===== config.mk =====
export PLATFORM = asap7
export DESIGN_NAME = fp_round_pack
export DESIGN_NICKNAME = d
export VERILOG_FILES = /design/src/rtl/fp_round_pack.sv
export SDC_FILE = /design/constraint.sdc
export NUM_CORES = 1
export LEC_CHECK = 0
export ABC_AREA = 1
export BUFFER_PORTS_ARGS = -buffer_cell BUFx2_ASAP7_75t_R
export CAP_MARGIN = 5
export CORE_MARGIN = 1.2
export CORE_UTILIZATION = 51
export CORNER = TC
export CTS_BUF_LIST = BUFx8_ASAP7_75t_R
export DETAILED_ROUTE_END_ITERATION = 8
export GPL_ROUTABILITY_DRIVEN = 0
export GPL_TIMING_DRIVEN = 0
export PLACE_DENSITY = 0.71
export SYNTH_ARGS = -nofsm -noshare
export SYNTH_HDL_FRONTEND = slang
export SYNTH_SLANG_ARGS = --single-unit

===== constraint.sdc =====
# times in ps, capacitances in fF
create_clock -name clk -period 550 [get_ports clk]
set_input_delay 27.5 -clock clk [delete_from_list [all_inputs] [get_ports clk]]
set_output_delay 27.5 -clock clk [all_outputs]
set_load 5 [all_outputs]

===== src/rtl/fp_round_pack.sv =====
// Round, renormalise and pack stage of the single-precision multiplier.
// Two registered stages (round-add, classify/pack) with a valid/ready handshake.
module fp_round_pack #(
    parameter int EXP_W  = 10,
    parameter int MANT_W = 24
) (
    input  logic              clk,
    input  logic              rst_n,
    input  logic              in_valid,
    output logic              in_ready,
    input  logic              in_sign,
    input  logic [EXP_W-1:0]  in_exp,
    input  logic [MANT_W-1:0] in_mant,
    input  logic [2:0]        in_grs,
    input  logic              in_zero,
    input  logic [2:0]        r_mode,
    output logic              out_valid,
    input  logic              out_ready,
    output logic [31:0]       fp_Z,
    output logic              ovrf,
    output logic              udrf,
    output logic              inexact
);

    localparam logic [2:0] RM_RNE = 3'd0;
    localparam logic [2:0] RM_RTZ = 3'd1;
    localparam logic [2:0] RM_RDN = 3'd2;
    localparam logic [2:0] RM_RUP = 3'd3;
    localparam logic [2:0] RM_RMM = 3'd4;

    logic              en1, en2;

    logic              s1_v_q, s1_v_d;
    logic              s1_sign_q, s1_sign_d;
    logic [EXP_W-1:0]  s1_exp_q, s1_exp_d;
    logic [MANT_W:0]   s1_sum_q, s1_sum_d;
    logic              s1_gnz_q, s1_gnz_d;
    logic              s1_zero_q, s1_zero_d;
    logic [2:0]        s1_mode_q, s1_mode_d;

    logic              s2_v_q, s2_v_d;
    logic [31:0]       fp_z_q, fp_z_d;
    logic              ovrf_q, ovrf_d;
    logic              udrf_q, udrf_d;
    logic              inexact_q, inexact_d;

    logic [2:0]        mode_n;
    logic              inc;

    logic              carry;
    logic [MANT_W-2:0] frac;
    logic [EXP_W:0]    exp_post;
    logic              is_ovf, is_udf;
    logic [31:0]       ovf_val;
    logic [31:0]       inf_val, max_val;

    always_comb begin
        en2      = ~s2_v_q | out_ready;
        en1      = ~s1_v_q | en2;
        in_ready = en1;
    end

    // Stage 1: rounding increment and mantissa add; unused mode codes fall back to RNE.
    always_comb begin
        mode_n = (r_mode > RM_RMM) ? RM_RNE : r_mode;
        inc    = 1'b0;
        case (mode_n)
            RM_RNE:  inc = in_grs[2] & (in_grs[1] | in_grs[0] | in_mant[0]);
            RM_RTZ:  inc = 1'b0;
            RM_RDN:  inc = in_sign & (|in_grs);
            RM_RUP:  inc = ~in_sign & (|in_grs);
            RM_RMM:  inc = in_grs[2];
            default: inc = 1'b0;
        endcase

        s1_v_d    = s1_v_q;
        s1_sign_d = s1_sign_q;
        s1_exp_d  = s1_exp_q;
        s1_sum_d  = s1_sum_q;
        s1_gnz_d  = s1_gnz_q;
        s1_zero_d = s1_zero_q;
        s1_mode_d = s1_mode_q;
        if (en1) begin
            s1_v_d = in_valid;
            if (in_valid) begin
                s1_sign_d = in_sign;
                s1_exp_d  = in_exp;
                s1_sum_d  = {1'b0, in_mant} + {{MANT_W{1'b0}}, inc};
                s1_gnz_d  = |in_grs;
                s1_zero_d = in_zero;
                s1_mode_d = mode_n;
            end
        end
    end

    // Stage 2: renormalise on carry-out, then classify on the post-round exponent.
    always_comb begin
        carry    = s1_sum_q[MANT_W];
        frac     = carry ? s1_sum_q[MANT_W-1:1] : s1_sum_q[MANT_W-2:0];
        exp_post = {s1_exp_q[EXP_W-1], s1_exp_q} + {{EXP_W{1'b0}}, carry};
        is_ovf   = ~exp_post[EXP_W] && (exp_post >= (EXP_W+1)'(255));
        is_udf   = exp_post[EXP_W] || (exp_post == '0);

        inf_val  = {s1_sign_q, 8'hFF, 23'h000000};
        max_val  = {s1_sign_q, 8'hFE, 23'h7FFFFF};
        case (s1_mode_q)
            RM_RTZ:  ovf_val = max_val;
            RM_RDN:  ovf_val = s1_sign_q ? inf_val : max_val;
            RM_RUP:  ovf_val = s1_sign_q ? max_val : inf_val;
            default: ovf_val = inf_val;
        endcase

        s2_v_d    = s2_v_q;
        fp_z_d    = fp_z_q;
        ovrf_d    = ovrf_q;
        udrf_d    = udrf_q;
        inexact_d = inexact_q;
        if (en2) begin
            s2_v_d = s1_v_q;
            if (s1_v_q) begin
                if (s1_zero_q) begin
                    fp_z_d    = {s1_sign_q, 31'h0};
                    ovrf_d    = 1'b0;
                    udrf_d    = 1'b0;
                    inexact_d = 1'b0;
                end else if (is_ovf) begin
                    fp_z_d    = ovf_val;
                    ovrf_d    = 1'b1;
                    udrf_d    = 1'b0;
                    inexact_d = 1'b1;
                end else if (is_udf) begin
                    fp_z_d    = {s1_sign_q, 31'h0};
                    ovrf_d    = 1'b0;
                    udrf_d    = 1'b1;
                    inexact_d = 1'b1;
                end else begin
                    fp_z_d    = {s1_sign_q, exp_post[7:0], frac};
                    ovrf_d    = 1'b0;
                    udrf_d    = 1'b0;
                    inexact_d = s1_gnz_q;
                end
            end
        end
    end

    always_ff @(posedge clk or negedge rst_n) begin
        if (!rst_n) begin
            s1_v_q    <= 1'b0;
            s1_sign_q <= 1'b0;
            s1_exp_q  <= '0;
            s1_sum_q  <= '0;
            s1_gnz_q  <= 1'b0;
            s1_zero_q <= 1'b0;
            s1_mode_q <= RM_RNE;
            s2_v_q    <= 1'b0;
            fp_z_q    <= '0;
            ovrf_q    <= 1'b0;
            udrf_q    <= 1'b0;
            inexact_q <= 1'b0;
        end else begin
            s1_v_q    <= s1_v_d;
            s1_sign_q <= s1_sign_d;
            s1_exp_q  <= s1_exp_d;
            s1_sum_q  <= s1_sum_d;
            s1_gnz_q  <= s1_gnz_d;
            s1_zero_q <= s1_zero_d;
            s1_mode_q <= s1_mode_d;
            s2_v_q    <= s2_v_d;
            fp_z_q    <= fp_z_d;
            ovrf_q    <= ovrf_d;
            udrf_q    <= udrf_d;
            inexact_q <= inexact_d;
        end
    end

    assign out_valid = s2_v_q;
    assign fp_Z      = fp_z_q;
    assign ovrf      = ovrf_q;
    assign udrf      = udrf_q;
    assign inexact   = inexact_q;

endmodule


---- Word-level counts from Yosys, hierarchy flattened ----
Index checks and enable logic that the tools add are counted.
operators by class
  add/sub/neg operators ................... 2
  magnitude comparators ................... 2
  equal/unequal tests ..................... 6
  muxes and demuxes ....................... 17
  bitwise logic cells ..................... 11
  reductions and logical operators ........ 7
operators with widths
  cell                                                                    number
  32-bit 2-to-1 mux                                                       4
  32-bit one-hot mux with 3 select lines                                  1
  31-bit 2-to-1 mux                                                       1
  24-bit by 1-bit adder with 25-bit output                                1
  23-bit 2-to-1 mux                                                       1
  3-bit by 2-bit equality test with 1-bit output, second input constant   4
  10-bit by 2-bit adder with 11-bit output                                1
  11-bit by 8-bit >= comparator with 1-bit output, second input constant  1
  11-bit logical NOT                                                      1
  1-bit 2-to-1 mux                                                        8
  1-bit NOT                                                               4
  1-bit OR                                                                4
  1-bit one-hot mux with 4 select lines                                   1
  2-bit AND reduction                                                     2
  1-bit bitwise AND                                                       3
  3-bit by 1-bit equality test with 1-bit output, second input constant   1
  3-bit equality test, second input constant                              1
  3-bit > comparator, second input constant                               1
  3-bit logical NOT                                                       1
  3-bit 2-to-1 mux                                                        1
  3-bit OR reduction                                                      1
  1-bit logical AND                                                       1
  1-bit logical OR                                                        1
storage, ports and cells
  bits in registers ....................... 78
  bits of input ports ..................... 46
  output and inout bits ................... 37

---- Longest topological paths before layout ----
Gate-level depths: netlist of the first run.
  word-level depth ........................ 6
  depth in mapped cells ................... 12

---- Worst setup path before layout of the first run ----
No wires, ideal clock.
  path type ............................... flip-flop to flip-flop
  from .................................... reg s1_exp_q[3]
  to ...................................... reg fp_z_q[10] (netlist: fp_Z[10])
  library setup time ...................... 28.3 ps
  data arrival time ....................... 309.9 ps
  data required time ...................... 521.7 ps
  slack ................................... 211.8 ps
  stages on the path, launching flop included .. 11
  period minus slack after synthesis ...... 338.2 ps
  path through ............................ DFFASRHQNx1 > NOR2x1 > AND3x1 > AND2x4 > NAND2x1 > OAI21x1 > OAI21x1 > NOR2x2 > BUFx4f > AOI21x1 > OAI21x1
between the ends
  cells in the longest elaborated chain, start to end .. 6
ends and longest elaborated chain
  item                                                                                                     line  text
  start: declaration                                                                                       35    logic [EXP_W-1:0] s1_exp_q, s1_exp_d;
  start signal: assignment                                                                                 163   s1_exp_q <= s1_exp_d;
  10-bit by 2-bit adder with 11-bit output *                                                               100   exp_post = {s1_exp_q[EXP_W-1], s1_exp_q} + {{EXP_W{1'b0}}, carry};
  parallel branches: the longest is 3 deep, another holds 11-bit by 8-bit >= comparator with 1-bit output  n/a
  32-bit 2-to-1 mux *                                                                                      126   end else if (is_ovf) begin
  32-bit 2-to-1 mux *                                                                                      121   if (s1_zero_q) begin
  end signal: assignment                                                                                   169   fp_z_q <= fp_z_d;
  end: declaration                                                                                         42    logic [31:0] fp_z_q, fp_z_d;
Mark *: on every way between the ends.
A chain may end at the register's enable or synchronous reset.

---- Worst setup path in the final report of the first run ----
  from .................................... reg s1_exp_q[3]
  to ...................................... reg fp_z_q[5] (netlist: fp_Z[5])
The elaborated chain is that of the path after synthesis.

==> results of run 1 <==
==> final timing paths <==
kind	slack, ps	endpoint	cells past startpoint
worst max-delay path	188	fp_Z[5]	10
worst min-delay path	3	out_valid	3
worst max register to register	188	fp_Z[5]	10
worst min register to register	57	s1_sum_q[0]	1
max in group asynchronous	455	s1_sum_q[5]	4
min in group asynchronous	15	s1_exp_q[3]	3
==> final cells by class <==
class                   count  share of cell area [%]
multi-input cells         387                   43.87
flip-flops and latches     78                   32.04
repair buffers            100                   8.436
inverters                 100                   4.771
tie cells                  78                   3.697
well taps                  88                   2.780
plain buffers              24                   2.259
clock buffers               9                   1.706
clock inverters             7                  0.4423
==> sequential cells by signal, indices dropped and copies added, names as in the netlist <==
register,cells
fp_Z,32
s1_sum_q,25
s1_exp_q,10
s1_mode_q,3
inexact,1
out_valid,1
ovrf,1
s1_gnz_q,1
s1_sign_q,1
s1_v_q,1
s1_zero_q,1
udrf,1
==> logic make-up after synthesis <==
family,synth area share [%]
AND/OR/NAND/NOR,26.37
XOR/XNOR,3.350
AO/OA/AOI/OAI,23.15
other,0.05711
buffers and inverters,8.471
flip-flops,38.61
==> worst max-delay path: stages (launching register included) <==
cell and delay [ps]:
DFFASRHQNx1 78, NOR2x1 31, AND3x1 33, AND2x4 23
NAND2x1 16, OAI21x1 29, OAI21x1 32, NOR2x2 29
BUFx4f 36, AOI21x1 16, OAI21x1 13
==> layout by cell type, fill, tap and decap left out, types with 3 or more instances in the layout <==
master,count
NOR3x1,11
OR3x1,5
NOR2x1,65
INVx1,101
BUFx8,9
DFFASRHQNx1,78
AO32x1,3
AOI21x1,40
BUFx2,117
OA21x2,12
AND3x1,12
XNOR2x2,5
AO21x1,57
INVx2,3
AND2x2,20
INVx3,3
NAND3x1,10
NOR2x2,3
XOR2x2,11
OAI21x1,51
AND4x1,6
NAND2x1,64
BUFx6f,4
TIEHIx1,78
==> cells in the mapped netlist, types with 2 or more instances <==
master / instances / area (um^2)
DFFASRHQNx1: 78 / 29.57
NAND3x1: 10 / 1.604
NOR3x1: 11 / 1.764
INVx1: 98 / 4.287
OA21x2: 12 / 1.225
OAI22x1: 2 / 0.2916
AND5x1: 2 / 0.2333
AND3x1: 12 / 1.050
NOR2x1: 65 / 5.686
BUFx6f: 4 / 0.5832
AND4x1: 6 / 0.6124
AOI21x1: 40 / 4.666
AND2x4: 2 / 0.2916
AND2x2: 20 / 1.750
AO32x1: 3 / 0.3499
XNOR2x2: 5 / 0.8019
NOR2x2: 3 / 0.4374
BUFx2: 19 / 1.385
AO21x1: 57 / 4.986
AO22x1: 2 / 0.2624
OAI21x1: 51 / 5.949
OR3x1: 5 / 0.4374
INVx2: 2 / 0.1166
NAND2x1: 64 / 5.599
XOR2x2: 11 / 1.764
==> repair_timing <==
| action | CTS | global route |
|---|---|---|
| endpoints found under the hold margin | 33 | 1 |
| setup buffers | 0 | 0 |
| hold buffers | 17 | 1 |
==> metal layers <==
layer	track usage (%)	wire length, um	vias up	share of wire [%]
M1	-	-	2180	-
M2	20.30	572	3012	38
M3	18.05	752	257	50
M4	2.113	124	46	8.3
M5	2.979	52	0	3.5
M6	0	0	0	0
M7	0	0	-	0
==> power breakdown <==
part | internal, W | switching, W
registers | 0.000163 | 0.0000175
logic | 0.0000710 | 0.000116
clock network | 0.0000591 | 0.0000588
total | 0.000293 | 0.000192
==> stage by stage <==
step                std cells  util [%]
floorplan                 667         -
global placement          835     60.94
detailed placement        837     61.38
CTS                       870     63.61
global route              871     63.66
finish                    871     63.66
==> reports/summary.md, run 1 <==
The flow ran to the end, and the final reports show no timing, DRC or antenna violations. The tree is rooted in a BUFx8. The critical setup path kind was reg -> reg. For the post-route standard cell area excluding fillers, the log shows 92.29 um^2. Number of warning messages in the yosys log: 1. TritonCTS built the clock tree. The effective utilization at floorplan is 52.83%, and the total die area is 214.7 um^2. The total power per unit cell area is 5256 nW/um^2, and the DRC violation total after the first TritonRoute iteration is 70. The run gives 68.82% as the tightest slew margin relative to the limit. The tools report the nature of the critical path endpoint as a flop.

The share of synthesized flip-flops with an asynchronous set or reset was 100.0%. The number of flip-flops and latches in the synthesized netlist was 78; the final critical path time including I/O delays and setup was 362.0 ps. The mean area per synthesized cell works out to 0.1298 um^2. The tools report the H-tree level count as 3. Fmax: 2762 MHz. In this run, distinct cell masters in the synthesized netlist total 31. The static leakage power was 61.99 nW. After filler insertion, the fill cell instance count of the layout stands at 811.

For this run, the detailed router's first-pass iteration total came to 3. For the detailed placer's ending HPWL, the log shows 1242 um. Worst setup path startpoint: s1_exp_q[3]. The startpoint type of the worst setup path is a flop.

The synthesis-to-finish area growth was 20.50%; the number of max-cap violations was 0. Setup repair after global routing left no endpoint under its margin. Entering global routing, the biggest net connects 32 pins. Measured along the y axis, the die boundary spans 14.65 um.

The logs give 2.968 ps for the worst hold margin and 0 for the number of endpoints failing setup at the final stage. The routed wire length is 1501 um. The first global-routing pass estimated 2477 um of wire.

Once detail routing completed, the nets flagged for antenna violations numbered 0. Prior to clock tree synthesis, the placed netlist has a worst setup slack of 187.6 ps. The worst hold path begins at out_ready. The worst hold path belongs to the class in -> reg. For this run, the total global-route usage over all layers was measured as 8.896%. The later pin in the worst-skew pair is clocked with a latency of 54 ps. On the final layout, the worst clock skew is 3.131 ps. The run gives 0 as the count of instances resized after the clock tree is built. In this run the worst path has a maximum fanout of 10.

The post-route setup TNS came out at 0 ps. For the max-slew violation count, the log shows 0. The total inserted antenna cells was 0; the post-detailed-route DRC marker count was 0. Total power for the finished layout comes to 0.0004851 W. Of the cells placed in the final design, the portion with a size suffix greater than 1 is 25.03%. After clock tree synthesis, the clock-pin slew on the worst setup and hold paths is 16 ps.

After synthesis the cells add up to 76.59 um^2. The tools report the start of the worst register-to-register path as s1_exp_q[3]. The final number of hold-violating endpoints was 0. The sequential fraction of the synthesis area came out at 38.61%. The logs give 824 for the final net count and 0 for the global-route congestion overflow total. Most used flip-flop cell after synthesis: DFFASRHQNx1. The logs give 83 for the top-level port count and 145.0 um^2 for the core outline area. The critical path data required time was 583 ps; the synthesized instance count was 590.

Per-cell routed wire length: 1.723 um. Number of vias per cell after detailed routing: 6.309. Buffers inserted during clock tree synthesis total 9. After floorplanning, the core was divided into 44 placement rows.

For the worst setup path, the data arrival time is 395 ps. The longest clock path from root to sink contains 2 buffers. VDD sags by at most 1607 uV. The clock drives 78 sinks. Setup slack closes at 188.0 ps. The slew at the pin closest to its max-slew limit was 99.77 ps; the combined area of the multi-input logic cells was 40.49 um^2. Summing all flip-flop and latch instances after layout gives 29.57 um^2. The overall via count from detail_route is 5,495, and the number of global-route vias before repair is 5,187. In this run the cell area measured after placement is 89.00 um^2. In this run the horizontal extent of the chip is 14.65 um. The final worst-path cycle share is 65.82%. During placement, the flow inserted port buffers numbering 80.
Note: power is estimated with default switching activity, not from simulation.
==> run 2, diff against run 1 <==
Settings changed: PLACE_DENSITY 0.71 to 0.73.
Clock period 550 ps to 330 ps, I/O delays scaled along.
==> reports/summary.md, run 2 (synthesis results as in run 1) <==
The run gives 214.7 um^2 (unchanged) as the total die area. Number of buffers inserted during clock tree synthesis: 9 (unchanged). Setup repair after global routing could not meet its margin everywhere. The run gives 0 (unchanged) as the number of endpoints failing setup at the final stage. TritonCTS built the clock tree. The count of placed standard cells in the final layout, fillers left out was 895 (+2.8%).

The fraction of layout cells with a size suffix above 1 was 27.63% (+2.6 points). The flip-flop count of the largest register, all copies and words added works out to 32 (unchanged). The top cell types in the final layout, fill and taps aside, are 129 x BUFx2, 99 x INVx1, 78 x DFFASRHQNx1, 78 x TIEHIx1, 65 x NOR2x1. The area taken by flip-flops and latches was 29.57 um^2 (unchanged). Post-detailed-route DRC marker count: 0 (unchanged). The run finished with clean final reports. Among the stages of the critical path, the cell type that occurs most often is AND2x4. The combined area of the multi-input logic cells was 40.55 um^2 (+0.14%); the total power per unit cell area was 8659 nW/um^2 (+65%).

The routed wire length came out at 1528 um (+1.8%). The critical setup path kind was reg -> reg. The tools report the pin count of the biggest net entering global routing as 24 (-25%). The run gives 65.33 nW (+5.4%) as the static leakage power.

The tools report the nature of the critical path endpoint as a flop. The number of vias per cell after detailed routing was 6.210 (-1.6%); the DRC violation total after the first TritonRoute iteration was 104 (+49%). For the wire length of the first global-routing pass, the log shows 2506 um (+1.2%).

The logs give 0 (unchanged) for the global-route congestion overflow total and 0 ps (unchanged) for the post-route setup TNS. The logs give 1250 um (+0.68%) for the detailed placer's ending HPWL and 3.212 ps (+0.08051 ps) for the largest clock skew in the final design. Clock-pin slew of the registers on the worst-case setup and hold paths: 15 ps (-2 ps). For the post-layout utilization of the core, the log shows 65.24% (+1.6 points).

The core outline area was 145.0 um^2 (unchanged); the total placed cells including tap cells was 838 (+0.12%). The cell at the root of the clock tree was BUFx8. The total inserted antenna cells came out at 0 (unchanged). The highest net fanout along the worst path came out at 4 (-6). The worst ir drop on vdd was 2681 uV (+67%).

The logs give 365 ps (-218 ps) for the critical path data required time and 83 (unchanged) for the top-level port count. The logs give 2 (unchanged) for the buffer depth of the longest clock path and 0 (unchanged) for the number of antenna-violating nets in the routed design. Count of buffers from port buffering: 80 (unchanged).

For the number of max-cap violations, the log shows 0 (unchanged). The highest-delay cell along the critical path was DFFASRHQNx1. The tools report the max-slew violation count as 0 (unchanged).

The fmax is 3076 MHz (+11%). The run gives 94.58 um^2 (+2.5%) as the post-route standard cell area excluding fillers. The maximum single-stage delay on the critical path was 74 ps (-4 ps); the H-tree level count was 3 (unchanged). The final net count was 850 (+3.2%); the source-to-sink clock delay at the later pin of the worst-skew pair was 54 ps (about the same). The first-pass iteration count of the detailed router came out at 3 (unchanged). The tightest slew margin relative to the limit came out at 71.97% (+3.1 points). The worst hold path belongs to the class in -> reg.

Slew at the pin closest to its max-slew limit: 89.71 ps (-10.06 ps). Walking the worst path, the cells encountered are NOR2x2, AND2x4, AND2x4, XOR2x2, AND3x4, AOI21x1, BUFx3, AO21x1, NAND2x1. The effective utilization at floorplan is 52.83% (unchanged). The per-cell routed wire length was 1.707 um (-0.93%); the chip height was 14.65 um (unchanged). The tools report the total placed instance area as 89.23 um^2 (+0.26%).

The final critical path time including I/O delays and setup came out at 325.1 ps (-36.97 ps). For the total number of placement rows, the log shows 44 (unchanged). STA classifies the critical path startpoint as a flop.

The data arrival time of the critical path came out at 360 ps (-35 ps). The fill cell instance count of the final layout was 778 (-4.1%). The final number of hold-violating endpoints is 0 (unchanged), and the final worst-path cycle share is 98.50% (+33 points).

The tools report the clock sink count as 78 (unchanged). The library cell used most frequently in the layout, excluding fill and tap cells, is BUFx2. The die width came out at 14.65 um (unchanged). The detailed-routed wire length on M4 came out at 127 um (+2.4%). For the M3 wire length, the log shows 792 um (+5.3%). The top routing layer in use is M5. The synthesis-to-finish area growth came out at 23.49%.

The number of global-route vias before repair is 5,313 (+2.4%). The global routing usage summed across all routing layers is 9.026% (+0.13 points). The post-route M2 wirelength was 562 um (-1.7%); the overall via count from detail_route was 5,558 (+1.1%).
==> run 2: changes by cell type in the layout (fill, tap and decap cells not counted), sizes merged <==
cell	previous run	this run
BUF	133	160
INV	107	104
==> run 2: worst paths after layout <==
| kind | cells past startpoint | endpoint | from | slack (ps) |
|---|---|---|---|---|
| worst min register to register | 1 | s1_sum_q[0] | s1_sum_q[0] | 56 |
| worst max-delay path | 9 | inexact | s1_exp_q[0] | 5 |
| worst min-delay path | 3 | s1_sum_q[3] | in_mant[3] | 0.8 |
| worst max register to register | 9 | inexact | s1_exp_q[0] | 5 |
| max in group asynchronous | 5 | s1_sum_q[4] | rst_n | 267 |
| min in group asynchronous | 4 | s1_exp_q[3] | rst_n | 13 |
==> run 2: stage by stage <==
| step | hold WS (ps) | setup slack (ps) | power [W] |
|---|---|---|---|
| 3_3_place_gp | 32.92 | -19.80 | 0.0006089 |
| 3_5_place_dp | 33.78 | -21.24 | 0.0006149 |
| 4_1_cts | 0.07996 | 1.117 | 0.0008204 |
| 6_report | 0.7920 | 4.947 | 0.0008189 |
| 2_1_floorplan | -4.663 | 3.486 | 0.0005411 |
| 5_1_grt | 0.003685 | -2.990 | 0.0008504 |
==> run 2: layout make-up <==
cell class | instances | share of cell area, %
clock inverters | 4 | 0.2158
clock buffers | 10 | 1.850
well taps | 88 | 2.713
tie cells | 78 | 3.607
plain buffers | 24 | 2.235
repair buffers | 126 | 10.58
multi-input cells | 387 | 42.87
inverters | 100 | 4.671
flip-flops and latches | 78 | 31.26
==> run 2: metal layers <==
metal	track usage [%]	vias up
M1	-	2230
M5	2.611	0
M4	2.299	48
M3	19.06	268
M7	0	-
M2	19.90	3012
M6	0	0
==> run 2: critical path, delay by kind of cell, from the launching register on <==
kind / cells / cell delay [ps]
AOI/OAI and AO/OA: 2 / 47
xor gates and xnor gates: 1 / 36
buffers and inverters: 1 / 31
DFF: 1 / 74
and+or+nand+nor: 5 / 116
==> run 2: timing repair <==
item,in CTS,in global routing
pin swaps,2,7
hold endpoints to repair,38,2
resized for setup,0,1
hold buffers,28,2
setup buffers,6,7
endpoints found under the setup margin,25,25
==> run 2: power breakdown <==
group	switching (W)	internal (W)	total [W]
Sequential	0.0000282	0.000271	0.000299
Clock	0.0000919	0.000105	0.000197
Combinational	0.000196	0.000126	0.000323
Total	0.000317	0.000502	0.000819
==> run 3, diff against run 2 <==
Settings changed: HOLD_SLACK_MARGIN from default to 5.0.
==> reports/summary.md, run 3 (synthesis results as in run 1) <==
The flow ran to the end, and the final reports show no timing, DRC or antenna violations. For the post-route total power, the log shows 0.0008273 W (+1.0%). The logs give 9 (unchanged) for the number of buffers inserted during clock tree synthesis and 24 (unchanged) for the pin count of the biggest net entering global routing. The per-cell routed wire length works out to 1.705 um (-0.14%). The most common cell after layout, fill and taps aside was BUFx2. The data arrival time of the critical path is 362 ps (+2 ps), and the detailed placer's ending HPWL is 1250 um (unchanged). The fraction of layout cells with a size suffix above 1 is 29.64% (+2.0 points), and the max-slew violation count is 0 (unchanged).

The chip height was 14.65 um (unchanged). For the routed wire length, the log shows 1565 um (+2.4%). The overall via count from detail_route came out at 5,669 (+2.0%).

The logs give 5,396 (+1.6%) for the number of global-route vias before repair and 9.161% (+0.13 points) for the global routing usage summed across all routing layers. In this run the worst hold path is classified as in -> reg. The final worst-path cycle share was 99.00% (+0.50 points); the post-route setup TNS was 0 ps (unchanged). The fmax is 3061 MHz (-0.50%), and the total placed cells including tap cells is 838 (unchanged). From synthesis to final layout, the design area changed by 25.72%. The top-level port count was 83 (unchanged). The cell at the root of the clock tree is BUFx8.

The flip-flop count of the largest register, all copies and words added is 32 (unchanged). The worst setup path is captured at a flop. The worst register-to-register path ends at inexact. The DRC violation total after the first TritonRoute iteration is 81 (-22%), and the tightest slew margin relative to the limit is 71.84% (-0.12 points).

The run gives 44 (unchanged) as the total number of placement rows. The count of placed standard cells in the final layout, fillers left out came out at 918 (+2.6%). In this run the most critical hold path is launched from in_mant[19]. The die width was 14.65 um (unchanged); the number of max-cap violations was 0 (unchanged). The number of endpoints failing setup at the final stage was 0 (unchanged). For the largest clock skew in the final design, the log shows 3.017 ps (-0.1943 ps). The run gives 3 (unchanged) as the first-pass iteration count of the detailed router.

The final net count is 873 (+2.7%), and the post-detailed-route DRC marker count is 0 (unchanged). The tools report the setup slack of the most critical reg-to-reg path as 3 ps (-2 ps). Count of buffers from port buffering: 80 (unchanged). Critical setup path kind: reg -> reg. The startpoint identified for the worst register-to-register timing path is s1_exp_q[0]. The library cells used most frequently in the layout, excluding fill and tap cells, are 146 x BUFx2, 99 x INVx1, 78 x DFFASRHQNx1, 78 x TIEHIx1, 65 x NOR2x1. STA classifies the critical path startpoint as a flop. For the total die area, the log shows 214.7 um^2 (unchanged).

For the number of antenna-violating nets in the routed design, the log shows 0 (unchanged). Slew at the pin closest to its max-slew limit: 90.10 ps (+0.3894 ps). Setup repair after global routing could not meet its margin everywhere. The static leakage power was 67.08 nW (+2.7%); the global-route congestion overflow total was 0 (unchanged).

The total power per unit cell area works out to 8592 nW/um^2 (-0.77%). The buffer depth of the longest clock path is 2 (unchanged). The core outline area came out at 145.0 um^2 (unchanged). The final critical path time including I/O delays and setup is 326.7 ps (+1.645 ps), and the cell count of the worst reg-to-reg path is 9 (unchanged). The highest net fanout along the worst path works out to 5 (+1). The number of vias per cell after detailed routing is 6.175 (-0.56%), and the hold-critical path depth is 4 (+1). The run gives 78 (unchanged) as the clock sink count. The run gives 52.83% (unchanged) as the effective utilization at floorplan. The wire length of the first global-routing pass came out at 2546 um (+1.6%). The critical path data required time is 365 ps (about the same). The total inserted antenna cells is 0 (unchanged).

The tools report the worst ir drop on vdd as 2733 uV (+1.9%). The run gives 0 (unchanged) as the final number of hold-violating endpoints. The source-to-sink clock delay at the later pin of the worst-skew pair was 53 ps (about the same). For hold timing, the worst endpoint is s1_sum_q[19].

The H-tree level count is 3 (unchanged), and the clock-pin slew of the registers on the worst-case setup and hold paths is 15 ps (about the same). TritonCTS built the clock tree.
[run 3: cell types whose count changed in the layout (fill, tap and decap cells not counted)]
cell / change
BUFx2: +17
BUFx3: +7
BUFx6f: -1
[run 3: stage by stage]
stage / instance area (um^2) / setup slack, ps / hold slack, ps / utilization [%]
final: 96.29 / 3.301 / 6.869 / 66.41
after global routing: 96.29 / -9.384 / 5.919 / 66.41
after global placement: 88.44 / -19.80 / 32.92 / 61.00
after detailed placement: 89.23 / -21.24 / 33.78 / 61.54
after floorplan: 80.04 / 3.486 / -4.663 / -
after CTS: 95.13 / 1.117 / 6.068 / 65.62
[run 3: worst max path at each step]
| stage | start | end | slack (ps) | depth (start not counted) |
|---|---|---|---|---|
| detailed placement | s1_exp_q[3] | fp_Z[9] | -21 | 10 |
| floorplan | s1_exp_q[3] | fp_Z[6] | 3 | 10 |
| global placement | s1_exp_q[3] | fp_Z[9] | -20 | 10 |
| finish | s1_exp_q[0] | inexact | 3 | 9 |
| global route | s1_sum_q[24] | fp_Z[13] | -9 | 11 |
| CTS | s1_exp_q[0] | inexact | 1 | 9 |
[run 3: area by class of cell]
cell class | instances | area, um^2
Fill cell | 772 | 48.70
Multi-Input combinational cell | 387 | 40.55
Sequential cell | 78 | 29.57
Timing Repair Buffer | 149 | 11.71
Inverter | 100 | 4.418
Tie cell | 78 | 3.412
Tap cell | 88 | 2.566
Buffer | 24 | 2.114
Clock buffer | 10 | 1.750
Clock inverter | 4 | 0.2041
[run 3: worst max-delay path: stages, from the launching register on]
cell and delay (ps):
DFFASRHQNx1 74, NOR2x2 25, AND2x4 27, AND2x4 23, XOR2x2 36, AND3x4 28
AOI21x1 24, BUFx3 33, AO21x1 25, NAND2x1 11
[run 3: per-layer routing]
metal  track usage (%)  up-vias  share of wire (%)  wire, um
M7                   0        -                  0         0
M6                   0        0                  0         0
M5               2.611        0                3.0        47
M4               2.169       53                7.9       123
M3               19.55      286                 53       822
M2               20.14     3054                 36       571
M1                   -     2276                  -         -
[run 3: report_power, final]
part / switching [W] / total (W) / internal [W]
Clock: 0.0000923 / 0.000197 / 0.000105
Sequential: 0.0000282 / 0.000299 / 0.000271
Combinational: 0.000199 / 0.000331 / 0.000132
Total: 0.000319 / 0.000827 / 0.000508
[run 3: repair_timing]
item                                    4_1_cts  5_1_grt
gates cloned                                  0        2
setup buffers                                 6       11
resized for setup                             0        3
endpoints found under the setup margin       25       25
pin swaps                                     2       11
hold buffers                                 47        0
hold endpoints to repair                     45        0
